The PDK used here is ASAP7 with modified .lib files: the timing, capacitance and power values were changed, while the .lef, .gds and wire RC files are unchanged. All results below are for the modified .lib, and differ from what the original PDK gives.

File: src/rtl/instruction_fetch.sv
// Fetch stage: program counter, instruction register and an 8-deep circular
// return stack with sticky overflow/underflow flags.
module instruction_fetch (
  input  logic        clk,
  input  logic        rst,
  input  logic        pc_incr_en,
  input  logic        pc_j_en,
  input  logic        pc_call_en,
  input  logic        pc_ret_en,
  input  logic        instr_rd_en,
  input  logic        instr_flush,
  input  logic [4:0]  pclath,
  input  logic [13:0] prog_mem_data,
  output logic [12:0] prog_mem_addr,
  output logic [12:0] pc,
  output logic [13:0] instr_current,
  output logic        stack_overflow,
  output logic        stack_underflow
);

  logic [12:0] stack [0:7];
  logic [2:0]  sp;
  logic [3:0]  depth;
  logic [12:0] jump_target;
  logic [2:0]  sp_prev;

  always_comb begin
    jump_target = {pclath[4:3], instr_current[10:0]};
    sp_prev     = sp - 3'd1;
  end

  assign prog_mem_addr = pc;

  always_ff @(posedge clk or posedge rst) begin
    if (rst) begin
      pc              <= '0;
      instr_current   <= '0;
      sp              <= '0;
      depth           <= '0;
      stack_overflow  <= 1'b0;
      stack_underflow <= 1'b0;
      for (int unsigned i = 0; i < 8; i++) stack[i] <= '0;
    end else begin
      if (pc_ret_en) begin
        // An empty pop still moves sp and reloads PC, exactly like the PIC.
        pc <= stack[sp_prev];
        sp <= sp_prev;
        if (depth == 4'd0) stack_underflow <= 1'b1;
        else               depth <= depth - 4'd1;
      end else if (pc_call_en) begin
        // pc already holds the return address because of prefetch.
        stack[sp] <= pc;
        sp        <= sp + 3'd1;
        pc        <= jump_target;
        if (depth == 4'd8) stack_overflow <= 1'b1;
        else               depth <= depth + 4'd1;
      end else if (pc_j_en) begin
        pc <= jump_target;
      end else if (pc_incr_en) begin
        pc <= pc + 13'd1;
      end

      if (instr_flush)      instr_current <= '0;
      else if (instr_rd_en) instr_current <= prog_mem_data;
    end
  end

endmodule

File: config.mk
export PLATFORM = asap7
export DESIGN_NAME = instruction_fetch
export DESIGN_NICKNAME = d
export VERILOG_FILES = /design/src/rtl/instruction_fetch.sv
export SDC_FILE = /design/constraint.sdc
export NUM_CORES = 1
export LEC_CHECK = 0
export ABC_CLOCK_PERIOD_IN_PS = 324
export BC_NLDM_LIB_FILES = /design/modified/asap7sc7p5t_AO_RVT_FF_nldm_211120.lib /design/modified/asap7sc7p5t_INVBUF_RVT_FF_nldm_220122.lib /design/modified/asap7sc7p5t_OA_RVT_FF_nldm_211120.lib /design/modified/asap7sc7p5t_SIMPLE_RVT_FF_nldm_211120.lib /design/modified/asap7sc7p5t_SEQ_RVT_FF_nldm_220123.lib
export BUFFER_PORTS_ARGS = -buffer_cell BUFx3_ASAP7_75t_R
export CAP_MARGIN = 20
export CORE_MARGIN = 1
export CORE_UTILIZATION = 39
export CORNER = BC
export DETAILED_ROUTE_END_ITERATION = 6
export GPL_TIMING_DRIVEN = 0
export HOLD_SLACK_MARGIN = 5.0
export PLACE_DENSITY_LB_ADDON = 0.08
export SYNTH_ARGS = -nofsm -noshare
export SYNTH_HDL_FRONTEND = slang
export SYNTH_SLANG_ARGS = --single-unit
export TNS_END_PERCENT = 30
File: constraint.sdc
# times in ps, capacitances in fF
create_clock -name clk -period 324 [get_ports clk]
set_input_delay 16.2 -clock clk [delete_from_list [all_inputs] [get_ports clk]]
set_output_delay 16.2 -clock clk [all_outputs]
set_load 10 [all_outputs]
File: asap7_excerpts/config.mk
# From asap7/config.mk (excerpt)
# The design's config.mk overrides what is set with ?=.
export DONT_USE_CELLS          = *x1p*_ASAP7* *xp*_ASAP7*
export DONT_USE_CELLS          += SDF* ICG*
export IO_PLACER_H             ?= M4
export IO_PLACER_V             ?= M5
export MIN_ROUTING_LAYER       ?= M2
export MIN_CLK_ROUTING_LAYER   ?= M4
export MAX_ROUTING_LAYER       ?= M7
File: asap7_excerpts/tech.lef
# From asap7/lef/asap7_tech_1x_201209.lef (excerpt)
LAYER M2
  TYPE ROUTING ;
  DIRECTION HORIZONTAL ;
  WIDTH 0.018 ;
  PITCH 0.045 0.036 ;
END M2
LAYER M3
  TYPE ROUTING ;
  DIRECTION VERTICAL ;
  PITCH 0.036 ;
  WIDTH 0.018 ;
END M3
LAYER M4
  TYPE ROUTING ;
  DIRECTION HORIZONTAL ;
  PITCH 0.048 ;
  WIDTH 0.024 ;
END M4
LAYER M5
  TYPE ROUTING ;
  DIRECTION VERTICAL ;
  PITCH 0.048 ;
  WIDTH 0.024 ;
END M5
LAYER M6
  TYPE ROUTING ;
  DIRECTION HORIZONTAL ;
  PITCH 0.064 ;
  WIDTH 0.032 ;
END M6
LAYER M7
  TYPE ROUTING ;
  DIRECTION VERTICAL ;
  PITCH 0.064 ;
  WIDTH 0.032 ;
  TYPE ROUTING ;
  DIRECTION VERTICAL ;
END M7
# From asap7/lef/asap7sc7p5t_28_R_1x_220121a.lef (excerpt)
SITE asap7sc7p5t
  CLASS CORE ;
  SIZE 0.054 BY 0.270 ;
END asap7sc7p5t
File: asap7_excerpts/setRC.tcl
# From asap7/setRC.tcl (excerpt)
# Resistance in kohm and capacitance in fF, per um of wire. Final timing uses extracted values instead.
set_layer_rc -layer M2 -resistance 4.62311E-02 -capacitance 1.84542E-01
set_layer_rc -layer M3 -resistance 3.63251E-02 -capacitance 1.53955E-01
set_layer_rc -layer M4 -resistance 2.03083E-02 -capacitance 1.89434E-01
set_layer_rc -layer M5 -resistance 1.93005E-02 -capacitance 1.71593E-01
set_layer_rc -layer M6 -resistance 1.18619E-02 -capacitance 1.76146E-01
set_layer_rc -layer M7 -resistance 1.25311E-02 -capacitance 1.47030E-01
set_wire_rc -signal -resistance 3.23151E-02 -capacitance 1.73323E-01
set_wire_rc -clock -resistance 5.13971E-02 -capacitance 1.44549E-01
File: asap7_excerpts/modified/cells.lib
/* modified .lib: these are not the original PDK's values */
/* An excerpt, not the whole library; the values are the modified ones that the flow read. Cells:
   for some kinds of gate, the type with the most total area after synthesis (run 1). Some cells of
   the worst setup path after synthesis (run 1) are included. Delay tables are given for some arcs
   of that path, cut to the rows and columns near its slews and loads. The other tables are samples,
   cut to their first index points. Units and nominal conditions, the same in each file, are given
   once. Other cells, attributes and tables are omitted. */
/* /design/modified/asap7sc7p5t_AO_RVT_FF_nldm_211120.lib (modified) */
library (asap7sc7p5t_AO_RVT_FF_nldm_211120) {
  delay_model : table_lookup;
  capacitive_load_unit (1,ff);
  leakage_power_unit : "1pW";
  time_unit : "1ps";
  voltage_unit : "1V";
  nom_voltage : 0.77;
  lu_table_template (delay_template_7x7_x1) {
    variable_1 : input_net_transition;
    variable_2 : total_output_net_capacitance;
  }
  cell (AO21x1_ASAP7_75t_R) {
    area : 0.08748;
    leakage_power () {
      value : 47.5688;
    }
    pin (Y) {
      direction : output;
      function : "(A1 * A2) + (B)";
      timing () {
        related_pin : "A1";
        timing_sense : positive_unate;
        timing_type : combinational;
        cell_rise (delay_template_7x7_x1) {
          index_1 ("5, 10, 20");
          index_2 ("0.72, 1.44");
          values ( \
            "10.5827, 12.535", \
            "11.3363, 13.2917", \
            "12.5839, 14.5751" \
          );
        }
      }
    }
    pin (A1) {
      direction : input;
      capacitance : 0.76881;
      rise_capacitance : 0.76881;
      fall_capacitance : 0.75838;
    }
    pin (A2) {
      direction : input;
      capacitance : 0.786375;
      rise_capacitance : 0.786375;
      fall_capacitance : 0.786161;
    }
    pin (B) {
      direction : input;
      capacitance : 0.786734;
      rise_capacitance : 0.777254;
      fall_capacitance : 0.786734;
    }
  }
}
/* /design/modified/asap7sc7p5t_INVBUF_RVT_FF_nldm_220122.lib (modified) */
library (asap7sc7p5t_INVBUF_RVT_FF_nldm_211120) {
  lu_table_template (delay_template_7x7_x1) {
    variable_1 : input_net_transition;
    variable_2 : total_output_net_capacitance;
  }
  cell (BUFx2_ASAP7_75t_R) {
    area : 0.0729;
    leakage_power () {
      value : 66.1037;
    }
    pin (Y) {
      direction : output;
      function : "A";
      timing () {
        related_pin : "A";
        timing_sense : positive_unate;
        timing_type : combinational;
        cell_rise (delay_template_7x7_x1) {
          index_1 ("10, 20, 40");
          index_2 ("5.76, 11.52");
          values ( \
            "16.4205, 22.5498", \
            "18.5598, 24.6882", \
            "21.5597, 27.7465" \
          );
        }
        cell_fall (delay_template_7x7_x1) {
          index_1 ("10, 20, 40");
          index_2 ("5.76, 11.52");
          values ( \
            "16.6147, 22.0972", \
            "19.093, 24.5421", \
            "23.0533, 28.5741" \
          );
        }
      }
    }
    pin (A) {
      direction : input;
      capacitance : 0.738614;
      rise_capacitance : 0.738614;
      fall_capacitance : 0.738184;
    }
  }
  cell (INVx1_ASAP7_75t_R) {
    area : 0.04374;
    leakage_power () {
      value : 18.2651;
    }
    pin (Y) {
      direction : output;
      function : "!A";
      timing () {
        related_pin : "A";
        timing_sense : negative_unate;
        timing_type : combinational;
        cell_rise (delay_template_7x7_x1) {
          index_1 ("5, 10");
          index_2 ("0.72, 1.44");
          values ( \
            "4.32437, 5.96865", \
            "5.55498, 7.36882" \
          );
        }
      }
    }
    pin (A) {
      direction : input;
      capacitance : 0.670042;
      rise_capacitance : 0.670004;
      fall_capacitance : 0.670042;
    }
  }
}
/* /design/modified/asap7sc7p5t_OA_RVT_FF_nldm_211120.lib (modified) */
library (asap7sc7p5t_OA_RVT_FF_nldm_211120) {
  lu_table_template (delay_template_7x7_x1) {
    variable_1 : input_net_transition;
    variable_2 : total_output_net_capacitance;
  }
  power_lut_template (power_template_7x7_x1) {
    variable_1 : input_transition_time;
    variable_2 : total_output_net_capacitance;
  }
  cell (OA21x2_ASAP7_75t_R) {
    area : 0.10206;
    leakage_power () {
      value : 61.5644;
    }
    pin (Y) {
      direction : output;
      function : "(A1 * B) + (A2 * B)";
      timing () {
        related_pin : "A2";
        timing_sense : positive_unate;
        timing_type : combinational;
        cell_rise (delay_template_7x7_x1) {
          index_1 ("10, 20, 40");
          index_2 ("1.44, 2.88");
          values ( \
            "10.1215, 11.6703", \
            "11.7845, 13.3292", \
            "14.0596, 15.6447" \
          );
        }
      }
      internal_power () {
        related_pin : "B";
        when : "(!A1 * A2)";
        rise_power (power_template_7x7_x1) {
          index_1 ("5, 10");
          index_2 ("1.44, 2.88");
          values ( \
            "0.245421, 0.256779", \
            "0.238752, 0.249356" \
          );
        }
      }
    }
    pin (A1) {
      direction : input;
      capacitance : 0.674009;
      rise_capacitance : 0.665031;
      fall_capacitance : 0.674009;
    }
    pin (A2) {
      direction : input;
      capacitance : 0.706854;
      rise_capacitance : 0.706854;
      fall_capacitance : 0.706779;
    }
    pin (B) {
      direction : input;
      capacitance : 0.69359;
      rise_capacitance : 0.69359;
      fall_capacitance : 0.685885;
    }
  }
}
/* /design/modified/asap7sc7p5t_SIMPLE_RVT_FF_nldm_211120.lib (modified) */
library (asap7sc7p5t_SIMPLE_RVT_FF_nldm_250407) {
  lu_table_template (delay_template_7x7) {
    variable_1 : input_net_transition;
    variable_2 : total_output_net_capacitance;
  }
  power_lut_template (power_template_7x7) {
    variable_1 : input_transition_time;
    variable_2 : total_output_net_capacitance;
  }
  cell (AND3x1_ASAP7_75t_R) {
    area : 0.08748;
    cell_leakage_power : 36.1101;
    leakage_power () {
      value : 36.1101;
    }
    pin (Y) {
      direction : output;
      function : "(A * B * C)";
      timing () {
        related_pin : "A";
        timing_sense : positive_unate;
        timing_type : combinational;
        cell_rise (delay_template_7x7) {
          index_1 ("5, 10, 20");
          index_2 ("0.72, 1.44, 2.88");
          values ( \
            "16.8361, 19.5724, 24.2448", \
            "18.1783, 20.8994, 25.5646", \
            "20.8389, 23.5743, 28.2541" \
          );
        }
      }
    }
    pin (A) {
      direction : input;
      capacitance : 0.666388;
      rise_capacitance : 0.66547;
      fall_capacitance : 0.666388;
    }
    pin (B) {
      direction : input;
      capacitance : 0.624696;
      rise_capacitance : 0.624696;
      fall_capacitance : 0.613302;
    }
    pin (C) {
      direction : input;
      capacitance : 0.658325;
      rise_capacitance : 0.658325;
      fall_capacitance : 0.646148;
    }
  }
  cell (FAx1_ASAP7_75t_R) {
    area : 0.20412;
    cell_leakage_power : 79.9865;
    leakage_power () {
      value : 79.9865;
    }
    pin (CON) {
      direction : output;
      function : "(!A * !B) + (!A * !CI) + (!B * !CI)";
      timing () {
        related_pin : "A";
        timing_sense : negative_unate;
        timing_type : combinational;
        cell_rise (delay_template_7x7) {
          index_1 ("5, 10, 20");
          index_2 ("0.72, 1.44");
          values ( \
            "8.9895, 11.4086", \
            "9.85626, 12.2835", \
            "11.4418, 13.8689" \
          );
        }
      }
    }
    pin (SN) {
      direction : output;
      function : "(A * B * !CI) + (A * !B * CI) + (!A * B * CI) + (!A * !B * !CI)";
    }
    pin (A) {
      direction : input;
      capacitance : 2.98319;
      rise_capacitance : 2.98319;
      fall_capacitance : 2.98044;
    }
    pin (B) {
      direction : input;
      capacitance : 3.27329;
      rise_capacitance : 3.26852;
      fall_capacitance : 3.27329;
    }
    pin (CI) {
      direction : input;
      capacitance : 2.41088;
      rise_capacitance : 2.4076;
      fall_capacitance : 2.41088;
    }
  }
  cell (NAND2x1_ASAP7_75t_R) {
    area : 0.08748;
    cell_leakage_power : 40.8928;
    leakage_power () {
      value : 40.8928;
    }
    pin (Y) {
      direction : output;
      function : "(!A) + (!B)";
      timing () {
        related_pin : "B";
        timing_sense : negative_unate;
        timing_type : combinational;
        cell_rise (delay_template_7x7) {
          index_1 ("10, 20, 40");
          index_2 ("5.76, 11.52");
          values ( \
            "14.0592, 23.956", \
            "16.262, 26.1947", \
            "20.7262, 30.7144" \
          );
        }
      }
      internal_power () {
        related_pin : "B";
        rise_power (power_template_7x7) {
          index_1 ("5, 10, 20");
          index_2 ("0.72, 1.44");
          values ( \
            "0.282301, 0.308647", \
            "0.257475, 0.280333", \
            "0.248699, 0.262373" \
          );
        }
      }
    }
    pin (A) {
      direction : input;
      capacitance : 1.30557;
      rise_capacitance : 1.30557;
      fall_capacitance : 1.26483;
    }
    pin (B) {
      direction : input;
      capacitance : 1.30747;
      rise_capacitance : 1.30552;
      fall_capacitance : 1.30747;
    }
  }
  cell (NOR2x1_ASAP7_75t_R) {
    area : 0.08748;
    cell_leakage_power : 25.2301;
    leakage_power () {
      value : 25.2301;
    }
    pin (Y) {
      direction : output;
      function : "(!A * !B)";
      timing () {
        related_pin : "A";
        timing_sense : negative_unate;
        timing_type : combinational;
        cell_fall (delay_template_7x7) {
          index_1 ("10, 20, 40, 80");
          index_2 ("0.72, 1.44, 2.88");
          values ( \
            "7.71188, 9.35171, 12.5039", \
            "9.79933, 11.878, 15.3643", \
            "12.6141, 15.3496, 19.8804", \
            "16.4363, 19.9507, 25.9325" \
          );
        }
      }
    }
    pin (A) {
      direction : input;
      capacitance : 1.41627;
      rise_capacitance : 1.36858;
      fall_capacitance : 1.41627;
    }
    pin (B) {
      direction : input;
      capacitance : 1.43545;
      rise_capacitance : 1.43545;
      fall_capacitance : 1.4329;
    }
  }
  cell (OR3x1_ASAP7_75t_R) {
    area : 0.08748;
    cell_leakage_power : 46.5963;
    leakage_power () {
      value : 46.5963;
    }
    pin (Y) {
      direction : output;
      function : "(A) + (B) + (C)";
      timing () {
        related_pin : "A";
        timing_sense : positive_unate;
        timing_type : combinational;
        cell_rise (delay_template_7x7) {
          index_1 ("5, 10, 20");
          index_2 ("0.72, 1.44");
          values ( \
            "7.68886, 9.2909", \
            "8.77199, 10.3761", \
            "10.2515, 11.8786" \
          );
        }
      }
    }
    pin (A) {
      direction : input;
      capacitance : 0.889025;
      rise_capacitance : 0.889025;
      fall_capacitance : 0.887355;
    }
    pin (B) {
      direction : input;
      capacitance : 0.833934;
      rise_capacitance : 0.817986;
      fall_capacitance : 0.833934;
    }
    pin (C) {
      direction : input;
      capacitance : 0.878924;
      rise_capacitance : 0.861102;
      fall_capacitance : 0.878924;
    }
  }
  cell (TIEHIx1_ASAP7_75t_R) {
    area : 0.04374;
    cell_leakage_power : 0.812955;
    leakage_power () {
      value : 0.812955;
    }
    pin (H) {
      direction : output;
      function : "1";
    }
  }
  cell (XNOR2x2_ASAP7_75t_R) {
    area : 0.16038;
    cell_leakage_power : 129.667;
    leakage_power () {
      value : 129.667;
    }
    pin (Y) {
      direction : output;
      function : "(A * B) + (!A * !B)";
      timing () {
        related_pin : "A";
        timing_sense : non_unate;
        timing_type : combinational;
        cell_rise (delay_template_7x7) {
          index_1 ("5, 10");
          index_2 ("1.44, 2.88, 5.76");
          values ( \
            "17.8324, 19.7823, 23.2832", \
            "18.826, 20.7806, 24.278" \
          );
        }
      }
    }
    pin (A) {
      direction : input;
      capacitance : 1.158;
      rise_capacitance : 1.15114;
      fall_capacitance : 1.158;
    }
    pin (B) {
      direction : input;
      capacitance : 1.08534;
      rise_capacitance : 1.08534;
      fall_capacitance : 0.982492;
    }
  }
}
/* /design/modified/asap7sc7p5t_SEQ_RVT_FF_nldm_220123.lib (modified) */
library (asap7sc7p5t_SEQ_RVT_FF_nldm_220123) {
  lu_table_template (delay_template_7x7) {
    variable_1 : input_net_transition;
    variable_2 : total_output_net_capacitance;
  }
  power_lut_template (passive_power_template_7x1) {
    variable_1 : input_transition_time;
  }
  cell (DFFASRHQNx1_ASAP7_75t_R) {
    area : 0.37908;
    leakage_power () {
      value : 120.123;
    }
    pin (QN) {
      direction : output;
      function : "IQN";
      timing () {
        related_pin : "CLK";
        timing_sense : non_unate;
        timing_type : rising_edge;
        cell_rise (delay_template_7x7) {
          index_1 ("5, 10, 20");
          index_2 ("0.72, 1.44, 2.88");
          values ( \
            "21.7969, 23.8807, 27.3202", \
            "22.6908, 24.7806, 28.2217", \
            "24.2884, 26.3784, 29.8192" \
          );
        }
      }
    }
    pin (CLK) {
      direction : input;
      capacitance : 0.508184;
      rise_capacitance : 0.508184;
      fall_capacitance : 0.507988;
      internal_power () {
        when : "(!D * !RESETN * !SETN * !QN)";
        rise_power (passive_power_template_7x1) {
          index_1 ("5, 10");
          values ( \
            "0.4014, 0.395592" \
          );
        }
      }
    }
    pin (D) {
      direction : input;
      capacitance : 0.629663;
      rise_capacitance : 0.629663;
      fall_capacitance : 0.626716;
    }
    pin (RESETN) {
      direction : input;
      capacitance : 0.810938;
      rise_capacitance : 0.810938;
      fall_capacitance : 0.808306;
    }
    pin (SETN) {
      direction : input;
      capacitance : 1.1761;
      rise_capacitance : 1.17373;
      fall_capacitance : 1.1761;
    }
    ff (IQN,IQNN) {
      clear : "!SETN";
      clocked_on : "CLK";
      next_state : "!D";
      preset : "!RESETN";
    }
  }
}
Results with the modified .lib:
* Yosys cells after proc, flatten, opt, wreduce, memory -nomap -nowiden
Index checks and enable logic that the tools add are counted.
** Word-level totals
- Input port bits :: 27
- Memory bits (read-only) :: 0
- Memories kept :: 0
- Bits in writable memories :: 0
- Register bits after elaboration :: 140
- Bits in latches :: 0
** Cells by class
- Reductions and logical operators :: 9
- Bitwise logic cells :: 3
- Divide/modulo/power cells :: 0
- $lt $le $gt $ge :: 3
- Muxes and demuxes :: 18
- Shift-type cells :: 0
- Equality and inequality tests :: 3
- Multipliers :: 0
- $add $sub $neg :: 5
** Operator list (count)
- $bwmux 104 :: 1
- $mux 13 :: 7
- $bmux 13 s3 :: 1
- $demux 13 s3 :: 1
- $mux 14 :: 2
- $mux 4 :: 4
- $add 13x1->13 const B :: 1
- $ge 4x4->1 const B :: 2
- $not 3->4 :: 2
- $mux 3 :: 2
- $reduce_and 3->1 :: 2
- $add 4x1->4 const B :: 1
- $eq 4x4->1 const B :: 1
- $logic_not 4->1 :: 1
- $lt 4x1->1 const B :: 1
- $ne 2x2->1 const B :: 2
- $reduce_and 2->1 :: 2
- $reduce_bool 2->1 :: 2
- $reduce_bool 4->1 :: 1
- $sub 4x1->4 const B :: 1
- $add 3x1->3 const B :: 1
- $sub 3x1->3 const B :: 1
- $logic_and 1x1->1 :: 1
- $not 1->1 :: 1

* Longest topological paths before layout
Gate-level depths: netlist (run 1).
- Depth after elaboration :: 6
- Gate-level depth with buffers :: 8
- Mapped depth without buffers :: 5

* Worst setup path before layout (run 1)
No wires, ideal clock.
- Kind :: reg-to-reg
- Start :: register sp[0]
- End :: register stack[61] in the netlist's numbering
- Arrival time :: 137.0 ps
- Cell stages (with the launch flop) :: 7
- Path slack :: 178.5 ps
- Data required time :: 315.4 ps
- Path buffers :: 3
- Cells stage by stage :: DFFASRHQNx1 BUFx2 NOR2x1 BUFx2 NAND2x1 BUFx2 OA21x2
** On the way
- Word-level cells in the longest chain between the ends :: 6
- Elaborated cells on any way between the ends :: 7
** RTL lines
- from (decl) :: line 22 : logic [2:0] sp;
- from (signal assigned) :: line 47 : sp <= sp_prev;
- from (signal assigned) :: line 53 : sp <= sp + 3'd1;
- $not 3->4 (implied by the code) (*) :: line 52 : stack[sp] <= pc;
- $ge 4x4->1 (implied by the code) / $lt 4x1->1 (equally long branches) :: line 52
- $logic_and 1x1->1 (implied by the code) :: line 52
- $mux 13 (implied by the code) :: line 52
- $demux 13 s3 (*) :: line 52
- $bwmux 104 (*) :: line 52
- to (signal, indexed assignment) :: line 52
- to (decl) :: line 21 : logic [12:0] stack [0:7];
Every way passes the cells marked *; elsewhere a longest branch is shown, timed or not.
A chain may end at the register's enable or synchronous reset.

* Final worst setup path (run 1)
- Start :: register pc[5]
- End :: output prog_mem_addr[5]
** RTL lines
- from (decl) :: line 15 : output logic [12:0] pc,
- from (signal assigned) :: line 46 : pc <= stack[sp_prev];
- from (signal assigned) :: line 54 : pc <= jump_target;
- from (signal assigned) :: line 58 : pc <= jump_target;
- to (decl) :: line 14 : output logic [12:0] prog_mem_addr,
No word-level cell between the ends.

* Cells and area after synthesis (run 1), for the excerpt's cell types
** Instances and area
- DFFASRHQNx1 :: count 140, area of all instances 53.071 um^2
- NAND2x1 :: count 155, area of all instances 13.559 um^2
- OA21x2 :: count 129, area of all instances 13.166 um^2
- BUFx2 :: count 60, area of all instances 4.374 um^2
- AO21x1 :: count 42, area of all instances 3.674 um^2
- INVx1 :: count 75, area of all instances 3.280 um^2
- NOR2x1 :: count 29, area of all instances 2.537 um^2
- XNOR2x2 :: count 11, area of all instances 1.764 um^2
- OR3x1 :: count 18, area of all instances 1.575 um^2
- AND3x1 :: count 14, area of all instances 1.225 um^2
- FAx1 :: count 1, area of all instances 0.204 um^2
- TIEHIx1 :: count 1, area of all instances 0.044 um^2
- types not in the excerpt (23) :: count 124, area of all instances 14.609 um^2
- all cells :: count 799, area of all instances 113.082 um^2

* Worst setup path after synthesis (run 1), arc by arc
No wires, ideal clock.
** Launch
- Kind :: reg-to-reg
- Launch clock arrival :: 0.0 ps
** Arc by arc
- DFFASRHQNx1 :: pins CLK->QN, edge in and out rise->rise, input slew 0.0 ps, output load 1.89 fF, cell delay 24.1 ps
- BUFx2 :: pins A->Y, edge in and out rise->rise, input slew 12.5 ps, output load 8.04 fF, cell delay 19.4 ps
- NOR2x1 :: pins A->Y, edge in and out rise->fall, input slew 21.1 ps, output load 1.38 fF, cell delay 11.9 ps
- BUFx2 :: pins A->Y, edge in and out fall->fall, input slew 13.0 ps, output load 8.64 fF, cell delay 20.1 ps
- NAND2x1 :: pins B->Y, edge in and out fall->rise, input slew 19.2 ps, output load 9.31 fF, cell delay 22.2 ps
- BUFx2 :: pins A->Y, edge in and out rise->rise, input slew 39.5 ps, output load 11.26 fF, cell delay 27.4 ps
- OA21x2 :: pins A2->Y, edge in and out rise->rise, input slew 28.9 ps, output load 0.63 fF, cell delay 11.9 ps
** At the end point
- Arrival time :: 137.0 ps
- Data required time :: 315.4 ps
- Path slack :: 178.5 ps

Results with the modified .lib:
==> impl_metrics.ini, run 1 <==
[outcome]
status = completed

[floorplan]
ios = 69
core_um2 = 284
dieWidth_um = 19.0
die_h_um = 19.0
initial_utilization_pct = 39.8
row_count = 62
dieArea_um2 = 362

[synth]
syn-cell-area_um2 = 113
async_flop_share_pct = 100
yosysUniqueCellTypes = 35
yosysSeqAreaShare_pct = 46.9
synth-seq-cells = 140
syn_area_per_cell_um2 = 0.142
synth_ff_type = DFFASRHQNx1
yosysWarnings = 1
synth_cells = 799

[timing]
skew_ps = 4.07
max_freq_mhz = 5630
final_max_slew_viol_count = 0
setup_violations = 0
hold_ws_ps = 7.09
max_slew.worst_pin.slew_ps = 116
final.period_utilization_pct = 54.9
setup_slack_ps = 146
rsz0062_at_grt = no
slew_headroom_pct = 63.8
timing.final.crit_period_ps = 178
finalHoldViolCount = 0

[worst_hold_path]
hold_depth = 4
hold_class = primary input to flop
hold_end = pc[8]
hold_start = pc_incr_en

[final_layout]
nets = 1120
fin_cells = 1229
antenna_cells = 0
area_growth_pct = 23.2
final_util_pct = 49.1
drive_above_1_share_pct = 41.4

[clocking]
clkTransAtPathRegs_ps = 10
root_buffer = BUFx4
clockBufferDepth = 2
clkLatencyLatePin_ps = 55
htree_num_levels = 4
postCtsSetupRepairBufs = 0
clock_sinks = 140
cts_resized = 0
cts_buffers = 17
cts_tree = done

[global_route]
grt_pass1_vias = 7288
grt_start_max_net_pins = 50
grt_pass1_wl_mm = 4.33
grt.overflow.total = 0
grt_util_all_layers_pct = 9.76

[setup_path]
slowest_stage = INVx1
slowest_delay_ps = 30
path_delay_family = buffers and inverters
worstSetupStartpointType = flop
cp_max_fo = 10
arrival_ps = 162
cp_cell_sequence = BUFx2 > INVx1 > BUFx2 > BUFx3
critPathKind = flop to primary output
cpMostUsedCell = BUFx2
regToRegStartpoint = sp[1]
required_ps = 308
crit_path_end_kind = primary output
r2r_cells = 7
cp-startpoint = pc[5]
crit_buf_inv = 4
r2r-end = stack[57]
reg2reg_slack_ps = 154

[run]
maxCapViolations = 0

[placed_design]
place.gp.congestion = 0.575
dp.cells = 1126
dpl.hpwl_mm = 2.10
place_ws_ps = 158
numPortBuffers = 62

[routing]
vias_per_cell = 6.88
firstDrtPassIters = 4
dr_total_vias = 8456
m3_length_mm = 1.37
drc = 0
wl_per_cell_um = 2.35
dr.max_layer_used = M5
wl_m2_mm = 1.24
wl_m4_um = 233
ant_nets = 0
drtIter0Drc = 131
wirelength_mm = 2.89

[power]
p_total_mw = 4.53
ir_worst_vdd_uv = 7170
leakage_nw = 45.4
p_per_area_nw_per_um2 = 32500
-- synth_stat cells, types with 2 or more instances --
cell         number  area (µm²)
OA21x2          129        13.2
BUFx6f            2       0.292
DFFASRHQNx1     140        53.1
BUFx3             8       0.700
XNOR2x1           2       0.350
AO222x2           2       0.350
AND2x2            6       0.525
XNOR2x2          11        1.76
OR2x2             9       0.787
OAI21x1          13        1.52
OR4x1             8       0.816
XOR2x2            2       0.321
BUFx2            60        4.37
INVx1            75        3.28
OA211x2          46        5.37
AOI22x1           2       0.292
AOI211x1          2       0.350
AO21x1           42        3.67
AO221x1           4       0.583
BUFx4f            2       0.233
AND3x1           14        1.22
OA22x2            7        1.02
NOR2x1           29        2.54
NAND2x1         155        13.6
OR3x1            18        1.57
AND2x4            2       0.292
-- worst reg2reg max path, stage by stage, from the launching register on --
cell	delay [ps]
DFFASRHQNx1	30
BUFx3	19
NOR2x1	13
BUFx2	22
NAND2x1	23
BUFx2	31
NAND2x1	12
OA21x2	10
-- cell families after synthesis --
logic type / Yosys count / share of synthesized area, %
buffers and inverters: 149 / 7.97
xor gates and xnor gates: 15 / 2.15
and+or+nand+nor: 242 / 19.0
other: 1 / 0.0387
adders and majority gates: 1 / 0.181
DFF: 140 / 46.9
AOI/OAI and AO/OA: 251 / 23.8
-- cell usage in the layout, fill, tap and decap left out, drive strengths merged, types with 2 or more instances in the layout --
| cell type | netlist | routed |
|---|---|---|
| AND2 | 8 | 8 |
| AND3 | 14 | 14 |
| AO21 | 42 | 42 |
| AO221 | 4 | 4 |
| AO222 | 2 | 2 |
| AOI211 | 2 | 2 |
| AOI22 | 2 | 2 |
| BUF | 72 | 227 |
| DFFASRHQN | 140 | 140 |
| INV | 77 | 89 |
| NAND2 | 155 | 155 |
| NOR2 | 29 | 29 |
| OA21 | 129 | 129 |
| OA211 | 46 | 46 |
| OA22 | 7 | 7 |
| OAI21 | 13 | 13 |
| OR2 | 9 | 9 |
| OR3 | 18 | 18 |
| OR4 | 8 | 8 |
| TIEHI | 1 | 140 |
| XNOR2 | 13 | 13 |
| XOR2 | 2 | 2 |
-- worst max-delay path by stage --
| stage | end | slack [ps] | cells past startpoint |
|---|---|---|---|
| finish | prog_mem_addr[5] | 146 | 4 |
| global route | prog_mem_addr[5] | 139 | 4 |
| CTS | prog_mem_addr[5] | 144 | 4 |
| detailed placement | stack[57] | 158 | 7 |
| global placement | stack[37] | -13 | 2 |
| floorplan | depth[0] | 75 | 1 |
-- power breakdown --
part / switching [mW] / internal (mW)
Clock: 0.303 / 0.299
Combinational: 1.25 / 1.14
Sequential: 0.233 / 1.31
-- through the flow --
stage	TNS, ps	cell area, µm²
4_1_cts	0	139
5_1_grt	0	139
3_3_place_gp	-516	128
3_5_place_dp	0	129
6_report	0	139
2_1_floorplan	0	119
-- what timing repair did --
action                                  in CTS  in global routing
endpoints found under the setup margin       0                  0
hold buffers                                71                  0
hold endpoints to repair                    69                  0
-- flip-flops by register name, indices dropped and copies added (netlist names) --
name / flops
sp: 3
stack_underflow: 1
stack: 104
depth: 4
pc: 13
instr_current: 14
stack_overflow: 1
-- metal layers --
metal | GRT usage, % | up-vias
M2 | 25.3 | 4856
M1 | - | 3080
M7 | 0 | -
M3 | 18.6 | 459
M6 | 0 | 0
M5 | 1.97 | 0
M4 | 2.01 | 61
-- area by class of cell --
type / count / area, µm²
buffer: 72 / 5.60
clock buffer: 20 / 4.04
clock inverter: 12 / 1.01
fill: 1585 / 145
inverter: 77 / 3.44
multi-input combinational: 509 / 51.0
sequential: 140 / 53.1
tap: 124 / 3.62
tie: 140 / 6.12
timing repair buffer: 135 / 11.5
Note: power is estimated with default switching activity, not from simulation.
==> run 2, diff against run 1 <==
--- a/config.mk
+++ b/config.mk
@@ -5,7 +5,7 @@
 export SDC_FILE = /design/constraint.sdc
 export NUM_CORES = 1
 export LEC_CHECK = 0
-export ABC_CLOCK_PERIOD_IN_PS = 324
+export ABC_CLOCK_PERIOD_IN_PS = 190
 export BC_NLDM_LIB_FILES = /design/modified/asap7sc7p5t_AO_RVT_FF_nldm_211120.lib /design/modified/asap7sc7p5t_INVBUF_RVT_FF_nldm_220122.lib /design/modified/asap7sc7p5t_OA_RVT_FF_nldm_211120.lib /design/modified/asap7sc7p5t_SIMPLE_RVT_FF_nldm_211120.lib /design/modified/asap7sc7p5t_SEQ_RVT_FF_nldm_220123.lib
 export BUFFER_PORTS_ARGS = -buffer_cell BUFx3_ASAP7_75t_R
 export CAP_MARGIN = 20
==> constraint.sdc (replaced) <==
# times in ps, capacitances in fF
create_clock -name clk -period 190 [get_ports clk]
set_input_delay 9.5 -clock clk [delete_from_list [all_inputs] [get_ports clk]]
set_output_delay 9.5 -clock clk [all_outputs]
set_load 10 [all_outputs]
Results with the modified .lib:
==> run 2 against run 1 <==
Compared with the run above:
- sequential share of layout area is 0.51 points lower
- critical path type is now flop to flop
- clock power is 75% higher
- global-route usage is 0.32 points higher
- power is 72% higher
- die area stayed put
- register-to-register slack worse by 140 ps
- worst hold slack worse by 0.42 ps
- clock skew is 0.27 ps higher
- sequential power is 71% higher
- largest cell class unchanged
==> impl_metrics.ini, run 2 (synthesis results as in run 1) <==
[setup_path]
cp_max_fo = 10
cpMostUsedCell = BUFx2
cp_cell_sequence = BUFx2 > NOR2x1 > BUFx2 > NAND2x1 > BUFx2 > OA21x2
slowest_stage = NAND2x1
critPathKind = flop to flop
arrival_ps = 223
worstSetupStartpointType = flop
crit_path_end_kind = flop
r2r-end = stack[6]
slowest_delay_ps = 28
reg2reg_slack_ps = 10
required_ps = 233
r2r_cells = 6
regToRegStartpoint = sp[0]

[worst_hold_path]
hold_depth = 6
hold_start = instr_flush
hold_class = primary input to flop
hold_end = instr_current[9]

[routing]
drtIter0Drc = 190
wl_per_cell_um = 2.38
wl_m4_um = 252
wl_m2_mm = 1.25
vias_per_cell = 6.95
wirelength_mm = 2.98
ant_nets = 0
dr_total_vias = 8694
m3_length_mm = 1.42
firstDrtPassIters = 4
drc = 0

[final_layout]
final_cell_mix = BUFx2, NAND2x1, DFFASRHQNx1, TIEHIx1, OA21x2
regMostFlops = stack
antenna_cells = 0
largestRegisters = stack (104), instr_current (14), pc (13)
largest_register_ffs = 104
fin_cells = 1251
drive_above_1_share_pct = 42.6
area_growth_pct = 24.9
nets = 1144

[floorplan]
dieWidth_um = 19.0
initial_utilization_pct = 39.8
ios = 69
dieArea_um2 = 362
row_count = 62
die_h_um = 19.0
core_um2 = 284

[timing]
max_slew.worst_pin.slew_ps = 143
max_freq_mhz = 5550
timing.final.crit_period_ps = 180
tns_ps = 0
slew_headroom_pct = 55.4
final_max_slew_viol_count = 0
finalHoldViolCount = 0
setup_violations = 0
setup_slack_ps = 9.74
final.period_utilization_pct = 94.9
skew_ps = 4.34
rsz0062_at_grt = no

[placed_design]
dp.cells = 1126
numPortBuffers = 62
place_ws_ps = 20.1
dpl.hpwl_mm = 2.09
place.gp.congestion = 0.587

[global_route]
grt_util_all_layers_pct = 10.1
grt_pass1_vias = 7563
grt_pass1_wl_mm = 4.44
grt.overflow.total = 0
grt_start_max_net_pins = 58

[power]
leakage_nw = 46.7
p_per_area_nw_per_um2 = 55100
ir_worst_vdd_uv = 12000

[clocking]
clkTransAtPathRegs_ps = 12
root_buffer = BUFx4
clkLatencyLatePin_ps = 55
clockBufferDepth = 2
cts_buffers = 17
htree_num_levels = 4
clock_sinks = 140
cts_resized = 0
cts_tree = done

[run]
maxCapViolations = 0

[outcome]
status = completed
[run 2: changes by cell type in the layout (fill, tap and decap cells not counted), sizes merged]
cell  delta
BUF     +26
INV      -4
[run 2: layout make-up]
cell class / instances / area (µm²)
plain buffers: 72 / 5.60
clock buffers: 22 / 4.59
inverters: 77 / 3.44
tie cells: 140 / 6.12
fillers: 1539 / 143
multi-input cells: 509 / 51.0
flip-flops and latches: 140 / 53.1
clock inverters: 8 / 0.583
repair buffers: 159 / 13.2
well taps: 124 / 3.62
[run 2: worst max path at each step]
stage | cells past startpoint | to | start
after floorplan | 6 | stack[61] | sp[0]
final | 6 | stack[6] | sp[0]
after global placement | 2 | instr_current[13] | rst
after CTS | 4 | prog_mem_addr[5] | pc[5]
after detailed placement | 6 | stack[62] | sp[0]
after global routing | 6 | stack[3] | sp[0]
[run 2: critical path: cells and delay by family (launching register included)]
family | cells | cell delay, ps
buf+inv | 3 | 69
compound gates | 1 | 13
flops | 1 | 27
simple gates | 2 | 42
[run 2: power breakdown]
group	total [mW]	internal, mW	switching (mW)
clock network	1.05	0.557	0.490
registers	2.64	2.24	0.399
logic	4.10	1.95	2.15
total	7.78	4.74	3.04
[run 2: timing repair]
action                     in CTS  in global routing
setup buffers                   0                  0
hold endpoints to repair       81                  1
setup endpoints to repair       0                  0
hold buffers                   94                  1
[run 2: per-stage QoR]
stage	area (µm²)	power (mW)	utilization, %	hold WS (ps)
floorplan	119	6.09	-	18.2
global placement	128	6.69	45.2	26.3
detailed placement	129	6.69	45.5	26.4
CTS	141	7.79	49.7	5.63
global route	141	8.00	49.7	6.59
finish	141	7.78	49.7	6.67
[run 2: layer usage]
metal | global-route usage [%] | part of all wire (%) | up-vias
M1 | - | - | 3127
M2 | 25.3 | 42 | 5015
M3 | 19.4 | 48 | 489
M4 | 2.64 | 8.5 | 63
M5 | 2.21 | 2.2 | 0
M6 | 0 | 0 | 0
M7 | 0 | 0 | -
==> run 3, diff against run 2 <==
--- a/config.mk
+++ b/config.mk
@@ -16,6 +16,7 @@
 export GPL_TIMING_DRIVEN = 0
 export HOLD_SLACK_MARGIN = 5.0
 export PLACE_DENSITY_LB_ADDON = 0.08
+export SETUP_SLACK_MARGIN = 40.0
 export SYNTH_ARGS = -nofsm -noshare
 export SYNTH_HDL_FRONTEND = slang
 export SYNTH_SLANG_ARGS = --single-unit
Results with the modified .lib:
==> run 3 against run 2 <==
Compared with the run above:
- sequential share of layout area shrank 0.86 points
- global-route usage is essentially flat
- clock power is essentially flat
- design area grew 2.4%
- sequential cell count is the same
- clock skew grew 0.23 ps
- sequential power is essentially flat
- non-clock buffer count grew 16
- worst setup slack gained 29 ps
- critical endpoint is now pc[10]
==> impl_metrics.ini, run 3 (synthesis results as in run 1) <==
[clocking]
clkLatencyLatePin_ps = 55
clockBufferDepth = 2
cts_buffers = 17
clkTransAtPathRegs_ps = 11
root_buffer = BUFx4
clock_sinks = 140
htree_num_levels = 4
cts_tree = done

[final_layout]
largest_register_ffs = 104
antenna_cells = 0
design_area_um2 = 145
drive_above_1_share_pct = 45.4
largestRegisters = stack (104), instr_current (14), pc (13)
nets = 1161
regMostFlops = stack
final_cell_mix = NAND2x1, DFFASRHQNx1, TIEHIx1
layout_commonest_cell = NAND2x1
multi_input_area_um2 = 51.5
regArea_um2 = 53.1
area_growth_pct = 27.8
num-fill-cells = 1560

[power]
ir_worst_vdd_uv = 13300
leakage_nw = 49.6
p_per_area_nw_per_um2 = 55100
p_total_mw = 7.96

[routing]
drc = 0
wl_m2_mm = 1.25
dr_total_vias = 8657
vias_per_cell = 6.83
wl_per_cell_um = 2.38
wl_m4_um = 251
drtIter0Drc = 176
ant_nets = 0
firstDrtPassIters = 4
m3_length_mm = 1.45
dr.max_layer_used = M5
wirelength_mm = 3.02

[global_route]
grt_pass1_vias = 7575
grt_pass1_wl_mm = 4.45
grt_util_all_layers_pct = 10.1
grt_start_max_net_pins = 58
grt.overflow.total = 0

[worst_hold_path]
hold_class = primary input to flop

[setup_path]
slowest_delay_ps = 25
critPathKind = flop to flop
crit_path_end_kind = flop
arrival_ps = 193
cp_max_fo = 10
cpMostUsedCell = OR3x1
worstSetupStartpointType = flop
cp_cell_sequence = BUFx4f > OR4x1 > OR3x1 > OR3x1 > AO32x1 > AOI22x1
slowest_stage = DFFASRHQNx1
required_ps = 232

[floorplan]
dieArea_um2 = 362
initial_utilization_pct = 39.8
die_h_um = 19.0
dieWidth_um = 19.0
row_count = 62
core_um2 = 284
ios = 69

[timing]
setup_violations = 0
skew_ps = 4.57
max_freq_mhz = 6610
final.period_utilization_pct = 79.6
slew_headroom_pct = 55.7
final_max_slew_viol_count = 0
setup_slack_ps = 38.8
finalHoldViolCount = 0
max_slew.worst_pin.slew_ps = 142
timing.final.crit_period_ps = 151
rsz0062_at_grt = yes
tns_ps = 0

[placed_design]
place.gp.congestion = 0.587
place_ws_ps = 20.1
dpl.hpwl_mm = 2.09
numPortBuffers = 62
dpl_cell_area_um2 = 129

[outcome]
status = completed

[run]
maxCapViolations = 0
==> run 3: cell count changes in the layout (fill, tap and decap cells not counted), sizes merged <==
cell  previous run  this run
AND2             8         9
BUF            253       269
==> run 3: worst paths after layout <==
| path | end | slack [ps] | startpoint | cells after the start |
|---|---|---|---|---|
| worst max-delay path | pc[10] | 39 | pc[0] | 6 |
| worst min register to register | stack[55] | 28 | stack[55] | 2 |
| max in group asynchronous | pc[1] | 93 | rst | 6 |
| worst max register to register | pc[10] | 39 | pc[0] | 6 |
| min in group asynchronous | stack_overflow | 11 | rst | 5 |
| worst min-delay path | instr_current[9] | 7 | instr_flush | 6 |
==> run 3: cell type report <==
type	count	share of cell area, %
Tie cell	140	4.24
Clock inverter	8	0.404
Timing Repair Buffer	175	10.2
Tap cell	124	2.50
Sequential cell	140	36.7
Inverter	77	2.68
Clock buffer	22	3.18
Multi-Input combinational cell	510	35.6
Buffer	72	4.42
==> run 3: routing by layer <==
metal,up-vias,track usage [%]
M2,4966,25.2
M3,465,19.5
M6,0,0
M5,0,2.21
M4,64,2.64
M7,-,0
M1,3162,-
==> run 3: worst max-delay path, delay by kind of cell (launching register included) <==
family	cells	cell delay (ps)
flip-flops	1	25
AND/OR/NAND/NOR	3	65
AO/OA/AOI/OAI	2	32
buffers and inverters	1	16
==> run 3: metrics by stage <==
stage	cells	util, %	hold WS, ps
3_3_place_gp	1124	45.2	26.3
5_1_grt	1268	50.9	6.59
6_report	1268	50.9	7.26
3_5_place_dp	1126	45.5	26.4
4_1_cts	1251	50.0	5.63
2_1_floorplan	938	-	18.2
==> run 3: power by group <==
group          internal [mW]  switching (mW)  total (mW)
Clock                  0.557           0.493        1.05
Sequential              2.24           0.409        2.65
Combinational           2.06            2.21        4.27
==> run 3: what timing repair did <==
action	in CTS	in global routing
cloned	0	2
gates resized for setup	33	46
hold endpoints to repair	81	1
setup buffers	2	14
pin swaps	1	4
setup endpoints to repair	110	105
hold buffers	93	1
